This run uses the IHP SG13G2 PDK with a modified .lib file. The gates' delay, capacitance and power values were changed, so the results differ from those of the original IHP SG13G2. The other PDK files (.lef, .gds, wire RC) are unchanged.

<file path="src/rtl/reindeer_mem_pkg.sv">
// Shared encodings and widths for the reindeer memory responder.
package reindeer_mem_pkg;

    typedef enum logic [1:0] {
        S_IDLE  = 2'd0,
        S_ISSUE = 2'd1,
        S_WAIT  = 2'd2,
        S_DRAIN = 2'd3
    } state_t;

    typedef enum logic {
        SRC_FETCH = 1'b0,
        SRC_DATA  = 1'b1
    } src_t;

    localparam int unsigned MEM_ADDR_BITS_DEF = 16;
    // Byte-to-word shift: the word address starts at this request bit.
    localparam int unsigned WORD_LSB = 2;

endpackage

</file>
<file path="src/rtl/reindeer_req_slot.sv">
// One-entry request buffer: valid flag plus payload, with load/overwrite/clear.
module reindeer_req_slot #(
    parameter int unsigned W = 8
) (
    input  logic         clk,
    input  logic         reset_n,
    input  logic         load,
    input  logic         overwrite,
    input  logic         clear,
    input  logic [W-1:0] din,
    output logic         valid,
    output logic [W-1:0] dout
);

    logic take_c;

    // A load landing on a full slot is only taken when overwrite is allowed
    // or the slot is being drained in the same cycle.
    assign take_c = load && (!valid || overwrite || clear);

    always_ff @(posedge clk or negedge reset_n) begin
        if (!reset_n) begin
            valid <= 1'b0;
            dout  <= '0;
        end else if (take_c) begin
            valid <= 1'b1;
            dout  <= din;
        end else if (clear) begin
            valid <= 1'b0;
        end
    end

endmodule

</file>
<file path="src/rtl/reindeer_mem_responder.sv">
// Fetch/LSU memory responder: two request slots, data-first arbiter, and a
// single-outstanding backend FSM.
module reindeer_mem_responder
    import reindeer_mem_pkg::*;
#(
    parameter int unsigned XLEN          = 32,
    parameter int unsigned PC_BITWIDTH   = 32,
    parameter int unsigned MEM_ADDR_BITS = MEM_ADDR_BITS_DEF
) (
    input  logic                     clk,
    input  logic                     reset_n,
    input  logic                     sync_reset,
    input  logic                     read_mem_enable,
    input  logic [PC_BITWIDTH-1:0]   read_mem_addr,
    output logic                     mem_read_done,
    output logic [XLEN-1:0]          mem_data,
    output logic [MEM_ADDR_BITS-1:0] mem_addr_ack,
    output logic                     dram_rw_pending,
    input  logic                     data_req,
    input  logic                     data_we,
    input  logic [PC_BITWIDTH-1:0]   data_addr,
    input  logic [XLEN-1:0]          data_wdata,
    input  logic [XLEN/8-1:0]        data_be,
    output logic                     data_done,
    output logic [XLEN-1:0]          data_rdata,
    output logic                     be_req,
    output logic                     be_we,
    output logic [MEM_ADDR_BITS-1:0] be_addr,
    output logic [XLEN-1:0]          be_wdata,
    output logic [XLEN/8-1:0]        be_be,
    input  logic                     be_ready,
    input  logic                     be_rvalid,
    input  logic [XLEN-1:0]          be_rdata
);

    localparam int unsigned AW   = MEM_ADDR_BITS;
    localparam int unsigned BE_W = XLEN / 8;
    localparam int unsigned DW   = 1 + AW + XLEN + BE_W;
    localparam int unsigned AHI  = AW + WORD_LSB;

    state_t          state;
    src_t            cur_src;
    logic            f_valid;
    logic [AW-1:0]   f_addr;
    logic            d_valid;
    logic [DW-1:0]   d_payload;
    logic            d_we;
    logic [AW-1:0]   d_addr;
    logic [XLEN-1:0] d_wdata;
    logic [BE_W-1:0] d_be;
    logic            grant_data_c;
    logic            grant_fetch_c;
    logic            data_busy_c;
    logic            unused_addr_bits;

    assign unused_addr_bits = ^{read_mem_addr[WORD_LSB-1:0], read_mem_addr[PC_BITWIDTH-1:AHI],
                                data_addr[WORD_LSB-1:0], data_addr[PC_BITWIDTH-1:AHI]};

    assign {d_we, d_addr, d_wdata, d_be} = d_payload;

    assign grant_data_c  = (state == S_IDLE) && d_valid && !sync_reset;
    assign grant_fetch_c = (state == S_IDLE) && f_valid && !d_valid && !sync_reset;
    assign data_busy_c   = ((state == S_ISSUE) || (state == S_WAIT)) && (cur_src == SRC_DATA);

    reindeer_req_slot #(.W(AW)) u_fetch_slot (
        .clk       (clk),
        .reset_n   (reset_n),
        .load      (read_mem_enable && !sync_reset),
        .overwrite (1'b1),
        .clear     (sync_reset || grant_fetch_c),
        .din       (read_mem_addr[AHI-1:WORD_LSB]),
        .valid     (f_valid),
        .dout      (f_addr)
    );

    reindeer_req_slot #(.W(DW)) u_data_slot (
        .clk       (clk),
        .reset_n   (reset_n),
        .load      (data_req && !sync_reset),
        .overwrite (1'b0),
        .clear     (sync_reset || grant_data_c),
        .din       ({data_we, data_addr[AHI-1:WORD_LSB], data_wdata, data_be}),
        .valid     (d_valid),
        .dout      (d_payload)
    );

    always_ff @(posedge clk or negedge reset_n) begin
        if (!reset_n) begin
            state           <= S_IDLE;
            cur_src         <= SRC_FETCH;
            be_req          <= 1'b0;
            be_we           <= 1'b0;
            be_addr         <= '0;
            be_wdata        <= '0;
            be_be           <= '0;
            mem_read_done   <= 1'b0;
            mem_data        <= '0;
            mem_addr_ack    <= '0;
            data_done       <= 1'b0;
            data_rdata      <= '0;
            dram_rw_pending <= 1'b0;
        end else begin
            mem_read_done   <= 1'b0;
            data_done       <= 1'b0;
            dram_rw_pending <= d_valid || data_busy_c;
            if (sync_reset) begin
                // An accepted read must still be drained from the backend.
                be_req <= 1'b0;
                if ((state == S_WAIT) || (state == S_DRAIN)) begin
                    state <= be_rvalid ? S_IDLE : S_DRAIN;
                end else begin
                    state <= S_IDLE;
                end
            end else begin
                case (state)
                    S_IDLE: begin
                        if (d_valid) begin
                            be_req   <= 1'b1;
                            be_we    <= d_we;
                            be_addr  <= d_addr;
                            be_wdata <= d_wdata;
                            be_be    <= d_be;
                            cur_src  <= SRC_DATA;
                            state    <= S_ISSUE;
                        end else if (f_valid) begin
                            be_req   <= 1'b1;
                            be_we    <= 1'b0;
                            be_addr  <= f_addr;
                            be_wdata <= '0;
                            be_be    <= '0;
                            cur_src  <= SRC_FETCH;
                            state    <= S_ISSUE;
                        end
                    end
                    S_ISSUE: begin
                        if (be_ready) begin
                            be_req <= 1'b0;
                            if (be_we) begin
                                data_done <= 1'b1;
                                state     <= S_IDLE;
                            end else begin
                                state <= S_WAIT;
                            end
                        end
                    end
                    S_WAIT: begin
                        if (be_rvalid) begin
                            if (cur_src == SRC_DATA) begin
                                data_rdata <= be_rdata;
                                data_done  <= 1'b1;
                            end else begin
                                mem_data      <= be_rdata;
                                mem_addr_ack  <= be_addr;
                                mem_read_done <= 1'b1;
                            end
                            state <= S_IDLE;
                        end
                    end
                    S_DRAIN: begin
                        if (be_rvalid) begin
                            state <= S_IDLE;
                        end
                    end
                endcase
            end
        end
    end

    // A second data request before data_done has no slot to land in.
    a_data_single_outstanding: assert property (@(posedge clk) disable iff (!reset_n)
        (data_req && !sync_reset) |-> !(d_valid || data_busy_c));

endmodule

</file>
<file path="config.mk">
export PLATFORM = ihp-sg13g2
export DESIGN_NAME = reindeer_mem_responder
export DESIGN_NICKNAME = d
export VERILOG_FILES = /design/src/rtl/reindeer_mem_pkg.sv /design/src/rtl/reindeer_req_slot.sv /design/src/rtl/reindeer_mem_responder.sv
export SDC_FILE = /design/constraint.sdc
export NUM_CORES = 1
export LEC_CHECK = 0
export ABC_AREA = 0
export BUFFER_PORTS_ARGS = -buffer_cell sg13g2_buf_4
export CAP_MARGIN = 20
export CORE_MARGIN = 17
export CORE_UTILIZATION = 52
export DETAILED_ROUTE_END_ITERATION = 16
export LIB_FILES = /design/modified/sg13g2_stdcell_typ_1p20V_25C.lib
export PLACE_DENSITY = 0.92
export SETUP_SLACK_MARGIN = 0.02
export SKIP_CTS_REPAIR_TIMING = 1
export SLEW_MARGIN = 20
export SYNTH_ARGS = -nofsm -noshare
export SYNTH_HDL_FRONTEND = slang
export SYNTH_SLANG_ARGS = --single-unit
</file>
<file path="constraint.sdc">
create_clock -name clk -period 1.3 [get_ports clk]
set_input_delay 0.13 -clock clk [delete_from_list [all_inputs] [get_ports clk]]
set_output_delay 0.13 -clock clk [all_outputs]
set_load 0.005 [all_outputs]
</file>
<file path="ihp-sg13g2_excerpts/config.mk">
# Some lines of ihp-sg13g2/config.mk
# A value set with ?= is a default, which the design's own settings replace.
export DONT_USE_CELLS += \
sg13g2_lgcp_1 \
sg13g2_sighold \
sg13g2_slgcp_1 \
sg13g2_dfrbp_2
export MIN_ROUTING_LAYER    ?= Metal2
export MAX_ROUTING_LAYER    ?= Metal5
</file>
<file path="ihp-sg13g2_excerpts/tech.lef">
# Some lines of ihp-sg13g2/lef/sg13g2_tech.lef
LAYER Metal1
  TYPE ROUTING ;
  DIRECTION HORIZONTAL ;
  PITCH 0.42 ;
  WIDTH 0.16 ;
END Metal1
LAYER Metal2
  TYPE ROUTING ;
  DIRECTION VERTICAL ;
  PITCH 0.48 ;
  WIDTH 0.20 ;
END Metal2
LAYER Metal3
  TYPE ROUTING ;
  DIRECTION HORIZONTAL ;
  PITCH 0.42 ;
  WIDTH 0.20 ;
END Metal3
LAYER Metal4
  TYPE ROUTING ;
  DIRECTION VERTICAL ;
  PITCH 0.48 ;
  WIDTH 0.20 ;
END Metal4
LAYER Metal5
  TYPE ROUTING ;
  DIRECTION HORIZONTAL ;
  PITCH 0.42 ;
  WIDTH 0.20 ;
END Metal5
# Some lines of ihp-sg13g2/lef/sg13g2_stdcell.lef
SITE CoreSite
  CLASS CORE ;
  SIZE 0.48 BY 3.78 ;
END CoreSite
</file>
<file path="ihp-sg13g2_excerpts/setRC.tcl">
# Some lines of ihp-sg13g2/setRC.tcl
# kohm/um and pF/um, for estimates until the routed wires are extracted.
set_layer_rc -layer Metal2 -resistance 2.53519E-03 -capacitance 1.69121E-04
set_layer_rc -layer Metal3 -resistance 1.54329E-03 -capacitance 1.82832E-04
set_layer_rc -layer Metal4 -resistance 6.31424E-04 -capacitance 1.66454E-04
set_layer_rc -layer Metal5 -resistance 6.84051E-04 -capacitance 8.57431E-05
set_wire_rc -signal -resistance 2.07259E-03 -capacitance 1.73072E-04
set_wire_rc -clock -resistance 2.48603E-03 -capacitance 1.44812E-04
</file>
<file path="ihp-sg13g2_excerpts/modified/cells.lib">
/* Modified .lib (not the original IHP SG13G2 values) */
/* An excerpt, not the whole library; the values are the modified ones that the flow read. It holds,
   for a selection of cell families, the type with the most total area after synthesis (run 1). Some
   cells of the worst setup path after synthesis (run 1) are included. Some of that path's arcs have
   their delay table, with only the index points near the path's slews and loads. Where several
   tables fit an arc's edges, the slowest sets its delay; tables that set no delay on this path are
   left out. The other tables are samples, cut to their first index points. Everything else is left
   out. */
/* /design/modified/sg13g2_stdcell_typ_1p20V_25C.lib (modified) */
library (sg13g2_stdcell_typ_1p20V_25C) {
  delay_model : table_lookup;
  capacitive_load_unit (1,pf);
  leakage_power_unit : "1pW";
  time_unit : "1ns";
  voltage_unit : "1V";
  nom_voltage : 1.2;
  power_lut_template (POWER_7x7ds1) {
    variable_1 : input_transition_time;
    variable_2 : total_output_net_capacitance;
  }
  lu_table_template (TIMING_DELAY_7x7ds1) {
    variable_1 : input_net_transition;
    variable_2 : total_output_net_capacitance;
  }
  power_lut_template (passive_POWER_7x1ds1) {
    variable_1 : input_transition_time;
  }
  cell (sg13g2_a21oi_1) {
    area : 9.072;
    cell_leakage_power : 89.2921;
    pin (Y) {
      direction : "output";
      function : "!((A1*A2)+B1)";
      timing () {
        related_pin : "A1";
        timing_sense : negative_unate;
        timing_type : combinational;
        cell_rise (TIMING_DELAY_7x7ds1) {
          index_1 ("0.0186, 0.0966");
          index_2 ("0.001, 0.0234");
          values ( \
            "0.0487866, 0.185851", \
            "0.0755537, 0.219608" \
          );
        }
      }
    }
    pin (A1) {
      direction : "input";
      capacitance : 0.00247141;
    }
    pin (A2) {
      direction : "input";
      capacitance : 0.00250058;
    }
    pin (B1) {
      direction : "input";
      capacitance : 0.0023602;
    }
  }
  cell (sg13g2_and4_1) {
    area : 14.5152;
    cell_leakage_power : 69.8781;
    pin (X) {
      direction : "output";
      function : "(A*B*C*D)";
      timing () {
        related_pin : "D";
        timing_sense : positive_unate;
        timing_type : combinational;
        cell_rise (TIMING_DELAY_7x7ds1) {
          index_1 ("0.0186, 0.0966");
          index_2 ("0.001, 0.0234, 0.039");
          values ( \
            "0.138272, 0.22029, 0.265362", \
            "0.165943, 0.24834, 0.293286" \
          );
        }
      }
    }
    pin (A) {
      direction : "input";
      capacitance : 0.0020854;
    }
    pin (B) {
      direction : "input";
      capacitance : 0.0021963;
    }
    pin (C) {
      direction : "input";
      capacitance : 0.00219225;
    }
    pin (D) {
      direction : "input";
      capacitance : 0.00219925;
    }
  }
  cell (sg13g2_buf_16) {
    area : 45.36;
    cell_leakage_power : 734.257;
    pin (X) {
      direction : "output";
      function : "A";
    }
    pin (A) {
      direction : "input";
      capacitance : 0.0180729;
    }
  }
  cell (sg13g2_buf_2) {
    area : 9.072;
    pin (X) {
      direction : "output";
      function : "A";
      timing () {
        related_pin : "A";
        timing_sense : positive_unate;
        timing_type : combinational;
        cell_rise (TIMING_DELAY_7x7ds1) {
          index_1 ("0.0186, 0.0966, 0.174");
          index_2 ("0.001, 0.0468, 0.078");
          values ( \
            "0.0454153, 0.102224, 0.137673", \
            "0.0757418, 0.133426, 0.168836", \
            "0.0953637, 0.154247, 0.189713" \
          );
        }
      }
    }
    pin (A) {
      direction : "input";
      capacitance : 0.00277642;
    }
  }
  cell (sg13g2_buf_8) {
    area : 23.5872;
    pin (X) {
      direction : "output";
      function : "A";
      timing () {
        related_pin : "A";
        timing_sense : positive_unate;
        timing_type : combinational;
        cell_fall (TIMING_DELAY_7x7ds1) {
          index_1 ("0.0186, 0.0966");
          index_2 ("0.001, 0.1872");
          values ( \
            "0.051063, 0.104153", \
            "0.0811604, 0.13523" \
          );
        }
      }
    }
    pin (A) {
      direction : "input";
      capacitance : 0.00907973;
    }
  }
  cell (sg13g2_dfrbpq_1) {
    area : 48.9888;
    cell_leakage_power : 393.097;
    pin (Q) {
      direction : "output";
      function : "IQ";
      timing () {
        related_pin : "CLK";
        timing_sense : non_unate;
        timing_type : rising_edge;
        cell_fall (TIMING_DELAY_7x7ds1) {
          index_1 ("0.0186, 0.0966");
          index_2 ("0.001, 0.0234, 0.039");
          values ( \
            "0.160456, 0.217483, 0.25348", \
            "0.19957, 0.256727, 0.292867" \
          );
        }
      }
    }
    pin (CLK) {
      direction : "input";
      capacitance : 0.00268659;
      internal_power () {
        rise_power (passive_POWER_7x1ds1) {
          index_1 ("0.0186, 0.0966, 0.174");
          values ( \
            "0.013919, 0.0134322, 0.0134655" \
          );
        }
      }
    }
    pin (D) {
      direction : "input";
      capacitance : 0.00137703;
    }
    pin (RESET_B) {
      direction : "input";
      capacitance : 0.00493406;
    }
    ff (IQ,IQN) {
      clear : "RESET_B'";
      clocked_on : "CLK";
      next_state : "D";
    }
  }
  cell (sg13g2_inv_1) {
    area : 5.4432;
    cell_leakage_power : 44.1022;
    pin (Y) {
      direction : "output";
      function : "!(A)";
      timing () {
        related_pin : "A";
        timing_sense : negative_unate;
        timing_type : combinational;
        cell_rise (TIMING_DELAY_7x7ds1) {
          index_1 ("0.0186, 0.0966, 0.174");
          index_2 ("0.001, 0.0234");
          values ( \
            "0.0199478, 0.08235", \
            "0.0386384, 0.123558", \
            "0.0479755, 0.156199" \
          );
        }
      }
    }
    pin (A) {
      direction : "input";
      capacitance : 0.00329757;
    }
  }
  cell (sg13g2_mux2_1) {
    area : 18.144;
    cell_leakage_power : 133.023;
    pin (X) {
      direction : "output";
      function : "(!S*A0)+(S*A1)";
      timing () {
        related_pin : "S";
        timing_sense : negative_unate;
        timing_type : combinational;
        when : "(A0 * !A1)";
        cell_fall (TIMING_DELAY_7x7ds1) {
          index_1 ("0.0186, 0.0966, 0.174");
          index_2 ("0.001, 0.0234, 0.039");
          values ( \
            "0.187119, 0.276323, 0.325095", \
            "0.232189, 0.321296, 0.370232", \
            "0.260909, 0.349857, 0.398994" \
          );
        }
      }
      internal_power () {
        related_pin : "S";
        rise_power (POWER_7x7ds1) {
          index_1 ("0.0186, 0.0966");
          index_2 ("0.001, 0.0234, 0.039");
          values ( \
            "0.0143413, 0.0149426, 0.0149861", \
            "0.014197, 0.0147678, 0.0148601" \
          );
        }
      }
    }
    pin (A0) {
      direction : "input";
      capacitance : 0.00322544;
    }
    pin (A1) {
      direction : "input";
      capacitance : 0.00334615;
    }
    pin (S) {
      direction : "input";
      capacitance : 0.00585836;
    }
  }
  cell (sg13g2_nand3_1) {
    area : 9.072;
    cell_leakage_power : 44.4642;
    pin (Y) {
      direction : "output";
      function : "!(A*B*C)";
      timing () {
        related_pin : "A";
        timing_sense : negative_unate;
        timing_type : combinational;
        cell_rise (TIMING_DELAY_7x7ds1) {
          index_1 ("0.0186, 0.0966, 0.174");
          index_2 ("0.001, 0.0234, 0.039");
          values ( \
            "0.0335604, 0.117097, 0.17374", \
            "0.0645754, 0.173402, 0.231866", \
            "0.0799657, 0.218145, 0.283346" \
          );
        }
      }
    }
    pin (A) {
      direction : "input";
      capacitance : 0.00311015;
    }
    pin (B) {
      direction : "input";
      capacitance : 0.00325025;
    }
    pin (C) {
      direction : "input";
      capacitance : 0.0032175;
    }
  }
  cell (sg13g2_nor2_2) {
    area : 10.8864;
    pin (Y) {
      direction : "output";
      function : "!(A+B)";
      timing () {
        related_pin : "A";
        timing_sense : negative_unate;
        timing_type : combinational;
        cell_rise (TIMING_DELAY_7x7ds1) {
          index_1 ("0.0186, 0.0966, 0.174");
          index_2 ("0.001, 0.0234, 0.039");
          values ( \
            "0.0397885, 0.107265, 0.153076", \
            "0.0633554, 0.138267, 0.184882", \
            "0.0753363, 0.162337, 0.211671" \
          );
        }
      }
    }
    pin (A) {
      direction : "input";
      capacitance : 0.00458462;
    }
    pin (B) {
      direction : "input";
      capacitance : 0.00442741;
    }
  }
  cell (sg13g2_nor2b_1) {
    area : 9.072;
    cell_leakage_power : 75.5496;
    pin (Y) {
      direction : "output";
      function : "!(A+!B_N)";
    }
    pin (A) {
      direction : "input";
      capacitance : 0.00230955;
    }
    pin (B_N) {
      direction : "input";
      capacitance : 0.00179008;
    }
  }
  cell (sg13g2_o21ai_1) {
    area : 9.072;
    cell_leakage_power : 91.1808;
    pin (Y) {
      direction : "output";
      function : "!((A1+A2)*B1)";
      timing () {
        related_pin : "A1";
        timing_sense : negative_unate;
        timing_type : combinational;
        cell_rise (TIMING_DELAY_7x7ds1) {
          index_1 ("0.0186, 0.0966");
          index_2 ("0.001, 0.0234, 0.039");
          values ( \
            "0.0855571, 0.286243, 0.42366", \
            "0.122046, 0.327721, 0.4655" \
          );
        }
      }
      internal_power () {
        related_pin : "B1";
        rise_power (POWER_7x7ds1) {
          index_1 ("0.0186, 0.0966, 0.174");
          index_2 ("0.001, 0.0234, 0.039");
          values ( \
            "0.00170888, 0.00222709, 0.0022194", \
            "0.00155412, 0.00198893, 0.00202825", \
            "0.00170374, 0.00184296, 0.00198055" \
          );
        }
      }
    }
    pin (A1) {
      direction : "input";
      capacitance : 0.0032704;
    }
    pin (A2) {
      direction : "input";
      capacitance : 0.00324038;
    }
    pin (B1) {
      direction : "input";
      capacitance : 0.00311334;
    }
  }
  cell (sg13g2_or3_1) {
    area : 12.7008;
    cell_leakage_power : 84.1269;
    pin (X) {
      direction : "output";
      function : "(A+B+C)";
      timing () {
        related_pin : "A";
        timing_sense : positive_unate;
        timing_type : combinational;
        cell_rise (TIMING_DELAY_7x7ds1) {
          index_1 ("0.0186, 0.0966, 0.174");
          index_2 ("0.001, 0.0234, 0.039");
          values ( \
            "0.0748854, 0.153349, 0.204052", \
            "0.122313, 0.201233, 0.251891", \
            "0.154557, 0.234745, 0.285358" \
          );
        }
      }
    }
    pin (A) {
      direction : "input";
      capacitance : 0.00295742;
    }
    pin (B) {
      direction : "input";
      capacitance : 0.0028815;
    }
    pin (C) {
      direction : "input";
      capacitance : 0.00273951;
    }
  }
  cell (sg13g2_xor2_1) {
    area : 14.5152;
    cell_leakage_power : 121.979;
    pin (X) {
      direction : "output";
      function : "(A^B)";
      timing () {
        related_pin : "A";
        timing_sense : non_unate;
        timing_type : combinational;
        cell_rise (TIMING_DELAY_7x7ds1) {
          index_1 ("0.0186, 0.0966, 0.174");
          index_2 ("0.001, 0.0234");
          values ( \
            "0.0522663, 0.169694", \
            "0.0777322, 0.199153", \
            "0.0933165, 0.223951" \
          );
        }
      }
    }
    pin (A) {
      direction : "input";
      capacitance : 0.00689432;
    }
    pin (B) {
      direction : "input";
      capacitance : 0.00616273;
    }
  }
}
</file>
# results with the modified .lib
* Use of the excerpt's cells after synthesis (run 1)
** Instances and area
- dfrbpq_1 :: number 211, area of all instances 10336.6 µm²
- mux2_1 :: number 181, area of all instances 3284.1 µm²
- o21ai_1 :: number 42, area of all instances 381.0 µm²
- nand3_1 :: number 37, area of all instances 335.7 µm²
- buf_16 :: number 5, area of all instances 226.8 µm²
- inv_1 :: number 40, area of all instances 217.7 µm²
- buf_2 :: number 17, area of all instances 154.2 µm²
- buf_8 :: number 4, area of all instances 94.3 µm²
- or3_1 :: number 3, area of all instances 38.1 µm²
- a21oi_1 :: number 3, area of all instances 27.2 µm²
- nor2b_1 :: number 2, area of all instances 18.1 µm²
- and4_1 :: number 1, area of all instances 14.5 µm²
- xor2_1 :: number 1, area of all instances 14.5 µm²
- nor2_2 :: number 1, area of all instances 10.9 µm²
- other types (13) :: number 27, area of all instances 281.2 µm²
- total :: number 575, area of all instances 15435.1 µm²

* Worst setup path after synthesis (run 1), arc by arc
OpenSTA, ideal clock, no wires.
** Start of the path
- Kind :: flip-flop to flip-flop
- Clock arrival at the launching flip-flop :: 0.0000 ns
** Arcs
- dfrbpq_1 :: timing arc CLK->Q, transitions rise->fall, slew at the input 0.0000 ns, load capacitance 0.0089 pF, arc delay 0.1713 ns
- buf_8 :: timing arc A->X, transitions fall->fall, slew at the input 0.0387 ns, load capacitance 0.0348 pF, arc delay 0.0685 ns
- nor2_2 :: timing arc A->Y, transitions fall->rise, slew at the input 0.0236 ns, load capacitance 0.0090 pF, arc delay 0.0655 ns
- and4_1 :: timing arc D->X, transitions rise->rise, slew at the input 0.0589 ns, load capacitance 0.0028 pF, arc delay 0.1593 ns
- buf_2 :: timing arc A->X, transitions rise->rise, slew at the input 0.0378 ns, load capacitance 0.0177 pF, arc delay 0.0737 ns
- buf_2 :: timing arc A->X, transitions rise->rise, slew at the input 0.0389 ns, load capacitance 0.0591 pF, arc delay 0.1243 ns
- mux2_1 :: timing arc S->X, transitions rise->fall, slew at the input 0.1045 ns, load capacitance 0.0014 pF, arc delay 0.2367 ns
** At the end point
- Arrival time :: 0.8992 ns
- Data required time :: 1.1692 ns
- Path slack :: 0.2700 ns

# results with the modified .lib
==> impl_metrics.yaml, run 1 <==
final_layout:
  stdcell_area_mm2: 0.0206
  drive_gt1_share_pct: 34.1
  final_cell_mix: "sg13g2_buf_4 (247), sg13g2_dfrbpq_1 (209), sg13g2_mux2_1 (181)"
  finish.net_count: 1053
  insertedDiodeCount: 0
  areaGrowthSynthToFinish_pct: 33.7
  fill_cells: 1116
  final_cells: 913
  final_common_cell: "sg13g2_buf_4"
logic_synthesis:
  syn_area_per_cell_um2: 26.8
  synth_seq_cells: 211
  synth_cell_type_count: 27
  synth-seq-area-share_pct: 67.0
  mappedNetlistNets: 715
  netlist_instances: 575
  mapped_area_mm2: 0.0154
  synth-warning-count: 1
pwr:
  share_seq_of_total_power_pct: 52.5
  p_per_area_mw_per_mm2: 1410
  pwr-share-clk_pct: 27.8
  cellInternalPower_w: 0.0253
  peakVddDrop_mv: 19.8
  switching_power_w: 0.00388
  sw_ratio_pct: 13.3
  power_frac_comb_pct: 19.6
  total_leakage_power_nw: 504
  total_power_w: 0.0292
hold_path:
  worstHoldEndpoint: "be_req"
  hold_path.startpoint: "sync_reset"
  worst_hold_path.num_cells: 2
  hp-class: "input port to flip-flop"
worst_setup_path:
  worst-r2r-cell-count: 5
  max_fanout_on_critical_path: 7
  rrSetupSlack_ns: 0.13
  worst-endpoint-arrival_ns: 1.27
  r2r-start: "state[0]"
  r2r_end: "data_rdata[1]"
  kind_of_end_point_of_the_critical_path: "flip-flop"
  worst_ep_required_time_ns: 1.40
  timing_worst_setup_path_type: "flip-flop to flip-flop"
  cp-start-kind: "flip-flop"
routing:
  post_drt_via_cell_ratio: 5.79
  detailedRoute.firstPassIterationCount: 4
  dr.max_layer_used: "Metal4"
  metal3_wirelength_from_detailed_routing_um: 14300
  drc_errors: 0
  drtIter0Drc: 251
  drtAntennaViolNets: 0
  via_count: 5287
  routed_wire_length_per_instance_um: 33.3
  routed_wirelength_um: 30400
  detail_route.wirelength.metal2_um: 15800
  metal4_routed_wirelength_um: 381
placement:
  io_buffers: 244
  dpl.cell_count: 879
  gp_routability_congestion: 0.572
  place_hpwl_um: 24700
  placed_cell_area_mm2: 0.0192
timing:
  setup_tns_ns: 0
  finalCriticalPeriod_ns: 1.17
  maxSlewHeadroom_pct: 91.2
  maxSlewViolCount: 0
  worst_case_clock_skew_ns: 0.00362
  worst_slew_pin_slew_ns: 0.222
  maxClockFrequency_mhz: 854
  setup_viol: 0
  fin_crit_sh_pct: 90.0
  hold_viol: 0
  setup_repair_after_global_routing_missed_its_margin: "false"
  drv_fanout: 0
cts:
  clock_tree.root_cell: "sg13g2_buf_8"
  tritoncts: "built"
  cts.sink_count: 211
  worstSkewPairLatency_ns: 0.23
  cts_inserted_buffers: 32
  clock_pin_slew_on_the_worst_setup_and_hold_paths_ns: 0.02
  cts_buffer_depth: 3
  ctsHtreeMaxLevel: 2
floorplan:
  die_area_mm2: 0.0426
  start_util_pct: 52.8
  tapCellCount: 0
  cell_rows: 45
  chipHeight_um: 206
  die_width_um: 206
  core_area_mm2: 0.0292
  design.portCount: 277
global_route:
  grt_first_pass_wirelength_um: 45500
  via_count_of_the_first_global_routing_pass: 5809
  overflow: 0
  initial_antenna_violation_count: 0
  grt.total_usage_pct: 9.42
  largest_net_degree_at_the_start_of_global_routing: 9
status:
  run_status: "completed"
flow_run:
  maxCapViolCount: 0
[worst max-delay path by stage]
stage	startpoint	end	slack (ns)	cells after the start
finish	state[0]	data_rdata[1]	0.13	5
global route	state[0]	data_rdata[18]	0.06	5
CTS	state[0]	mem_addr_ack[14]	0.02	5
detailed placement	state[0]	mem_addr_ack[13]	0.05	5
global placement	state[1]	u_data_slot.dout[21]	0.08	5
floorplan	state[0]	mem_addr_ack[10]	0.27	6
[Yosys cell counts]
library cell	instances	area, um^2
sg13g2_nor3_2	1	16.3
sg13g2_o21ai_1	42	381
sg13g2_mux2_1	181	3280
sg13g2_inv_1	40	218
sg13g2_a21oi_1	3	27.2
sg13g2_and2_1	1	9.07
sg13g2_or4_1	1	14.5
sg13g2_nor2b_1	2	18.1
sg13g2_and4_1	1	14.5
sg13g2_nor2_2	1	10.9
sg13g2_nand3_1	37	336
sg13g2_buf_1	6	43.5
sg13g2_nand2b_1	3	27.2
sg13g2_or2_1	1	9.07
sg13g2_nand2_1	2	14.5
sg13g2_buf_16	5	227
sg13g2_or3_1	3	38.1
sg13g2_buf_8	4	94.3
sg13g2_nor3_1	1	9.07
sg13g2_buf_2	17	154
sg13g2_buf_4	6	87.1
sg13g2_xor2_1	1	14.5
sg13g2_nand4_1	1	10.9
sg13g2_nor2_1	2	14.5
sg13g2_a21o_1	1	12.7
sg13g2_nand3b_1	1	12.7
sg13g2_dfrbpq_1	211	10300
[worst max-delay path, stage by stage, from the launching register on]
cell             delay, ns
sg13g2_dfrbpq_2       0.22
sg13g2_nor2_2         0.10
sg13g2_nand4_1        0.19
sg13g2_buf_4          0.12
sg13g2_buf_1          0.16
sg13g2_mux2_1         0.24
[state kept, by name, indices dropped and copies added (netlist names), 2 cells and up]
register	count
mem_addr_ack	16
be_addr	16
be_be	4
u_fetch_slot.dout	16
be_wdata	32
u_data_slot.dout	53
state	2
mem_data	32
data_rdata	32
[area by class of cell]
class                           count  area (um^2)  area share [%]
Clock buffer                       33         1390            6.72
Sequential cell                   211        10300            50.1
Multi-Input combinational cell    286         4270            20.7
Timing Repair Buffer              342         4410            21.4
Inverter                           40          218            1.05
Clock inverter                      1         10.9          0.0527
[metal layers]
metal	track usage, %	vias to the layer above
Metal1	-	2844
Metal2	22.5	2360
Metal5	0	-
Metal3	15.9	83
Metal4	0	0
[kinds of logic after synthesis]
family          after synthesis  share of synthesized area, %
compound gates               46                          2.73
simple gates                 58                          3.60
mux                         181                          21.3
flops                       211                          67.0
buf+inv                      78                          5.34
xor+xnor                      1                        0.0940
[per-stage QoR]
step	setup WS (ns)	util [%]	hold slack (ns)
after floorplan	0.270	-	0.224
after global placement	0.0832	65.8	0.271
after detailed placement	0.0495	65.8	0.275
after CTS	0.0247	70.6	0.0277
after global routing	0.0553	70.6	0.0263
final	0.129	70.6	0.0397
[power by group through the flow]
stage / Combinational, W / Clock (W) / Sequential (W)
finish: 0.00573 / 0.00812 / 0.0153
detailed placement: 0.00574 / 0 / 0.0154
CTS: 0.00577 / 0.00817 / 0.0154
global route: 0.00600 / 0.00840 / 0.0155
floorplan: 0.00194 / 0 / 0.0151
global placement: 0.00564 / 0 / 0.0153
Power figures use the tool's default switching activity.
==> inputs of run 2 (changes only) <==
GPL_TIMING_DRIVEN = 1   (was unset)
MAX_ROUTING_LAYER = Metal4   (was unset)
SYNTH_HIERARCHICAL = 1   (was unset)
# results with the modified .lib
==> run 2 against run 1 <==
  * Setup slack got worse by 0.16 ns
  * Routed wire length rose by 2.5%
  * Count of clock-buffer cells in the layout did not move
  * Die area rose by 1.5%
  * Critical path type unchanged
  * The flow now finishes with violations (setup timing)
  * First-iteration DRC count rose by 9.2%
  * Largest cell class unchanged
  * Critical endpoint is now u_data_slot/dout[8]
==> impl_metrics.yaml, run 2 <==
status:
  run_status: "finished with violations"
  failed_checks: "setup timing"
logic_synthesis:
  synth_cell_type_count: 30
  syn_area_per_cell_um2: 27.0
  post-synth-top-count-cell: "sg13g2_dfrbpq_1"
  synth_top_area_cell: "sg13g2_dfrbpq_1"
  netlist_instances: 582
  netlist_top_cells_count: "sg13g2_dfrbpq_1 (211), sg13g2_mux2_1 (138), sg13g2_mux2_2 (43), sg13g2_o21ai_1 (43), sg13g2_inv_1 (40)"
  synth-seq-area-share_pct: 65.8
  mappedNetlistNets: 722
  synth_top_area_share_pct: 65.8
  synth-warning-count: 5
  synth_top_flop_cell: "sg13g2_dfrbpq_1"
  synthTopCellsByArea: "sg13g2_dfrbpq_1 (66%), sg13g2_mux2_1 (16%), sg13g2_mux2_2 (5.5%), sg13g2_o21ai_1 (2.5%), sg13g2_nand3_1 (2.1%)"
  mapped_area_mm2: 0.0157
  synth_seq_cells: 211
worst_setup_path:
  timing_worst_setup_path_type: "flip-flop to flip-flop"
  worst_ep_required_time_ns: 1.40
  r2r-start: "u_data_slot/valid"
  highest_delay_cell_along_the_critical_path: "sg13g2_mux2_2"
  worst-r2r-cell-count: 8
  critPathTopFamily: "compound AO/OA/AOI/OAI gates"
  rrSetupSlack_ns: -0.03
  timing.critical_path.mode_cell: "sg13g2_buf_8"
  kind_of_end_point_of_the_critical_path: "flip-flop"
  worst-endpoint-arrival_ns: 1.43
  cp-start-kind: "flip-flop"
  max_fanout_on_critical_path: 8
  cp.depth: 8
  critical_path_max_stage_delay_ns: 0.23
  worstPathBufferInverterCount: 3
  r2r_end: "u_data_slot/dout[8]"
  cells_along_the_critical_path: "nor2b_1 -> a21o_1 -> nand2b_1 -> o21ai_1 -> buf_2 -> buf_8 -> buf_8 -> mux2_2"
placement:
  io_buffers: 244
  place_hpwl_um: 24600
  dpl.cell_count: 884
  gp_routability_congestion: 0.720
  dp_worst_setup_slack_ns: -0.105
timing:
  setup_tns_ns: -0.636
  hold_viol: 0
  finalCriticalPeriod_ns: 1.33
  final.setup.worst_slack_ns: -0.0325
  worst_slew_pin_slew_ns: 0.428
  setup_repair_after_global_routing_missed_its_margin: "true"
  maxSlewHeadroom_pct: 82.9
  setup_viol: 36
  maxSlewViolCount: 0
  maxClockFrequency_mhz: 750
  fin_crit_sh_pct: 102
  drv_fanout: 0
  worst_case_clock_skew_ns: 0.00829
cts:
  cts_inserted_buffers: 32
  worstSkewPairLatency_ns: 0.24
  cts.sink_count: 211
  clock_tree.root_cell: "sg13g2_buf_8"
  tritoncts: "built"
  ctsHtreeMaxLevel: 2
  cts_buffer_depth: 3
  clock_pin_slew_on_the_worst_setup_and_hold_paths_ns: 0.02
floorplan:
  chipHeight_um: 208
  core_area_mm2: 0.0295
  design.portCount: 277
  die_width_um: 208
  start_util_pct: 53.3
  tapCellCount: 0
  cell_rows: 45
  die_area_mm2: 0.0432
hold_path:
  hold_path.startpoint: "read_mem_addr[6]"
  worst_hold_path.num_cells: 2
  worstHoldEndpoint: "u_fetch_slot/dout[4]"
  hp-class: "input port to flip-flop"
final_layout:
  final_cell_mix: "sg13g2_buf_4 (248), sg13g2_dfrbpq_1 (211), sg13g2_mux2_1 (138)"
  insertedDiodeCount: 0
  final_core_util_pct: 71.0
  finish.net_count: 1065
  largest_register_ffs: 53
  register_with_the_highest_flop_count: "u_data_slot/dout"
  areaGrowthSynthToFinish_pct: 33.0
  drive_gt1_share_pct: 39.9
  final_common_cell: "sg13g2_buf_4"
  final_cells: 925
routing:
  drc_errors: 0
  via_count: 5345
  detailedRoute.firstPassIterationCount: 4
  routed_wire_length_per_instance_um: 33.7
  routed_wirelength_um: 31200
  post_drt_via_cell_ratio: 5.78
  drtIter0Drc: 274
  drtAntennaViolNets: 0
global_route:
  initial_antenna_violation_count: 0
  grt.total_usage_pct: 13.1
  grt_first_pass_wirelength_um: 46300
  via_count_of_the_first_global_routing_pass: 5961
  overflow: 0
  largest_net_degree_at_the_start_of_global_routing: 9
pwr:
  sw_ratio_pct: 13.6
  pwr-share-clk_pct: 27.1
  p_per_area_mw_per_mm2: 1440
  cellInternalPower_w: 0.0260
  power_frac_comb_pct: 21.1
  total_leakage_power_nw: 504
  peakVddDrop_mv: 14.6
  switching_power_w: 0.00408
  share_seq_of_total_power_pct: 51.8
flow_run:
  maxCapViolCount: 0
run 2: cell count changes in the layout (fill, tap and decap cells not counted), sizes merged, moves of 2 or more:
| cell | change |
|---|---|
| buf | +6 |
| a21oi | -2 |
| nand2b | +4 |
| nor4 | +2 |
run 2: area by class of cell:
| class | count | area (um^2) |
|---|---|---|
| fill | 1131 | 8560 |
| clock inverter | 1 | 10.9 |
| inverter | 40 | 218 |
| clock buffer | 33 | 1390 |
| timing repair buffer | 348 | 4550 |
| sequential | 211 | 10300 |
| multi-input combinational | 290 | 4400 |
| tie | 2 | 14.5 |
run 2: logic make-up after synthesis:
| kind of cell | synth area share (%) |
|---|---|
| flops | 65.8 |
| mux | 21.4 |
| buf+inv | 6.22 |
| simple gates | 3.74 |
| compound gates | 2.70 |
| other cells | 0.0923 |
| xor+xnor | 0.0923 |
run 2: worst max-delay path by stage:
stage                     slack, ns              endpoint               from
after floorplan               -0.12  u_data_slot/dout[50]           state[1]
after global placement        -0.01  u_data_slot/dout[49]  u_data_slot/valid
after detailed placement      -0.10  u_data_slot/dout[47]  u_data_slot/valid
after CTS                     -0.11  u_data_slot/dout[47]  u_data_slot/valid
after global routing           -0.1   u_data_slot/dout[8]  u_data_slot/valid
final                         -0.03   u_data_slot/dout[8]  u_data_slot/valid
run 2: power groups by stage:
stage / sequential [W] / clock [W] / combinational [W]
2_1_floorplan: 0.0154 / 0 / 0.00226
5_1_grt: 0.0158 / 0.00843 / 0.00669
3_3_place_gp: 0.0156 / 0 / 0.00621
4_1_cts: 0.0156 / 0.00820 / 0.00637
3_5_place_dp: 0.0157 / 0 / 0.00633
6_report: 0.0156 / 0.00815 / 0.00636
run 2: worst register-to-register path: cells and delay by family (launching register included):
family                 cells  stage delay [ns]
multiplexers               1             0.23
AO/OA/AOI/OAI              2             0.31
buffers and inverters      3             0.26
AND/OR/NAND/NOR            2             0.22
flip-flops                 1             0.18
run 2: per-stage QoR:
stage	hold slack, ns	power (W)	area (um^2)
after floorplan	0.231	0.0176	15900
after global placement	0.316	0.0218	19400
after detailed placement	0.319	0.0220	19400
after CTS	0.0964	0.0302	20800
after global routing	0.0885	0.0309	20900
final	0.113	0.0301	20900
run 2: metal layers:
metal	part of all wire [%]	vias to the layer above	wire length (um)	global-route usage [%]
Metal4	1.1	0	336	0.154
Metal1	-	2875	-	-
Metal2	54	2396	16700	23.1
Metal5	0	-	0	-
Metal3	45	74	14200	15.4
==> inputs of run 3 (changes only) <==
PLACE_DENSITY = 0.82   (was 0.92)
# results with the modified .lib
==> run 3 against run 2 <==
  * The run now ends clean
  * Count of clock-buffer cells in the layout stayed put
  * Combinational power is 1% lower
  * Critical endpoint is now u_data_slot/dout[12]
  * Clock power hardly changed
  * Largest cell class unchanged
  * Worst hold slack better by 0.0055 ns
  * Critical path depth is 1 lower
  * Sequential power hardly changed
  * Flip-flop and latch count stayed put
  * Total power hardly changed
  * Design area is 0.46% lower
  * Final cell count is 0.22% lower
  * Setup slack better by 0.054 ns
  * Highest routed layer unchanged
  * Sequential share of layout area is 0.23 points higher
==> impl_metrics.yaml, run 3 (same netlist as run 2, synthesis figures left out) <==
worst_setup_path:
  worst-endpoint-arrival_ns: 1.38
  critical_path_max_stage_delay_ns: 0.24
  highest_delay_cell_along_the_critical_path: "sg13g2_mux2_2"
  timing_worst_setup_path_type: "flip-flop to flip-flop"
  cp-start-kind: "flip-flop"
  worst_ep_required_time_ns: 1.40
  r2r-start: "u_data_slot/valid"
  kind_of_end_point_of_the_critical_path: "flip-flop"
  worstPathBufferInverterCount: 2
  rrSetupSlack_ns: 0.02
  worst-r2r-cell-count: 7
  max_fanout_on_critical_path: 8
  r2r_end: "u_data_slot/dout[12]"
  critPathTopFamily: "compound AO/OA/AOI/OAI gates"
  cells_along_the_critical_path: "nor2b_1 -> a21o_1 -> nand2b_1 -> o21ai_1 -> buf_4 -> buf_8 -> mux2_2"
timing:
  hold_viol: 0
  fin_crit_sh_pct: 98.3
  maxSlewHeadroom_pct: 90.9
  worst_case_clock_skew_ns: 0.00574
  finalCriticalPeriod_ns: 1.28
  maxSlewViolCount: 0
  setup_repair_after_global_routing_missed_its_margin: "true"
  setup_tns_ns: 0
  maxClockFrequency_mhz: 782
  setup_viol: 0
  final.setup.worst_slack_ns: 0.0217
  drv_fanout: 0
  worst_slew_pin_slew_ns: 0.228
global_route:
  overflow: 0
  via_count_of_the_first_global_routing_pass: 6269
  initial_antenna_violation_count: 0
  largest_net_degree_at_the_start_of_global_routing: 9
  grt.total_usage_pct: 13.2
  grt_first_pass_wirelength_um: 47400
cts:
  worstSkewPairLatency_ns: 0.23
  tritoncts: "built"
  clock_tree.root_cell: "sg13g2_buf_8"
  cts.sink_count: 211
  ctsHtreeMaxLevel: 2
  cts_inserted_buffers: 32
  cts_buffer_depth: 3
  clock_pin_slew_on_the_worst_setup_and_hold_paths_ns: 0.02
final_layout:
  final_common_cell: "sg13g2_buf_4"
  final_core_util_pct: 70.6
  final_cell_mix: "sg13g2_buf_4 (248), sg13g2_dfrbpq_1 (211), sg13g2_mux2_1 (138)"
  largest_register_ffs: 53
  areaGrowthSynthToFinish_pct: 32.4
  register_with_the_highest_flop_count: "u_data_slot/dout"
  drive_gt1_share_pct: 38.6
  insertedDiodeCount: 0
  finish.net_count: 1063
  fill_cells: 1150
floorplan:
  chipHeight_um: 208
  cell_rows: 45
  start_util_pct: 53.3
  design.portCount: 277
  core_area_mm2: 0.0295
  tapCellCount: 0
  die_width_um: 208
  die_area_mm2: 0.0432
hold_path:
  worst_hold_path.num_cells: 2
  hold_path.startpoint: "data_wdata[16]"
  hp-class: "input port to flip-flop"
  worstHoldEndpoint: "u_data_slot/dout[20]"
placement:
  io_buffers: 244
  dp_worst_setup_slack_ns: -0.00655
  gp_routability_congestion: 0.724
  place_hpwl_um: 25100
pwr:
  total_leakage_power_nw: 506
  p_per_area_mw_per_mm2: 1450
  peakVddDrop_mv: 69.0
routing:
  detailedRoute.firstPassIterationCount: 4
  via_count: 5566
  routed_wire_length_per_instance_um: 34.3
  drc_errors: 0
  drtAntennaViolNets: 0
  drtIter0Drc: 204
  post_drt_via_cell_ratio: 6.03
  routed_wirelength_um: 31600
flow_run:
  maxCapViolCount: 0
status:
  run_status: "completed"
-- run 3: area by class of cell --
| class | count | area [um^2] | area share (%) |
|---|---|---|---|
| Inverter | 40 | 218 | 1.05 |
| Clock buffer | 33 | 1390 | 6.67 |
| Sequential cell | 211 | 10300 | 49.7 |
| Multi-Input combinational cell | 290 | 4400 | 21.1 |
| Tie cell | 2 | 14.5 | 0.0697 |
| Clock inverter | 1 | 10.9 | 0.0523 |
| Timing Repair Buffer | 346 | 4450 | 21.4 |
-- run 3: power breakdown --
group          switching (W)  total [W]  internal [W]
Combinational        0.00134    0.00628       0.00494
Clock                0.00180    0.00817       0.00637
Sequential          0.000974     0.0157        0.0147
Total                0.00411     0.0301        0.0260
-- run 3: worst max-delay path by stage --
stage	endpoint	start	slack, ns	cells past startpoint
after floorplan	u_data_slot/dout[50]	state[1]	-0.12	11
after global routing	u_data_slot/dout[12]	u_data_slot/valid	-0.06	7
after CTS	u_data_slot/dout[52]	u_data_slot/valid	-0.01	7
after global placement	u_data_slot/dout[29]	u_data_slot/valid	-0.003	7
final	u_data_slot/dout[12]	u_data_slot/valid	0.02	7
after detailed placement	mem_data[5]	sync_reset	-0.007	7
-- run 3: routing by layer --
layer	global-route usage, %	routed length, um	vias to the layer above
Metal1	-	-	2871
Metal2	23.6	17000	2641
Metal3	15.4	14400	54
Metal4	0.0822	277	0
Metal5	-	0	-
-- run 3: metrics by stage --
stage          cells  hold WS [ns]  cell area (um^2)  power, W
2_1_floorplan    582         0.231             15900    0.0176
5_1_grt          923        0.0860             20800    0.0309
4_1_cts          919        0.0960             20700    0.0302
3_3_place_gp     885         0.316             19300    0.0218
6_report         923         0.119             20800    0.0301
3_5_place_dp     885         0.322             19300    0.0220
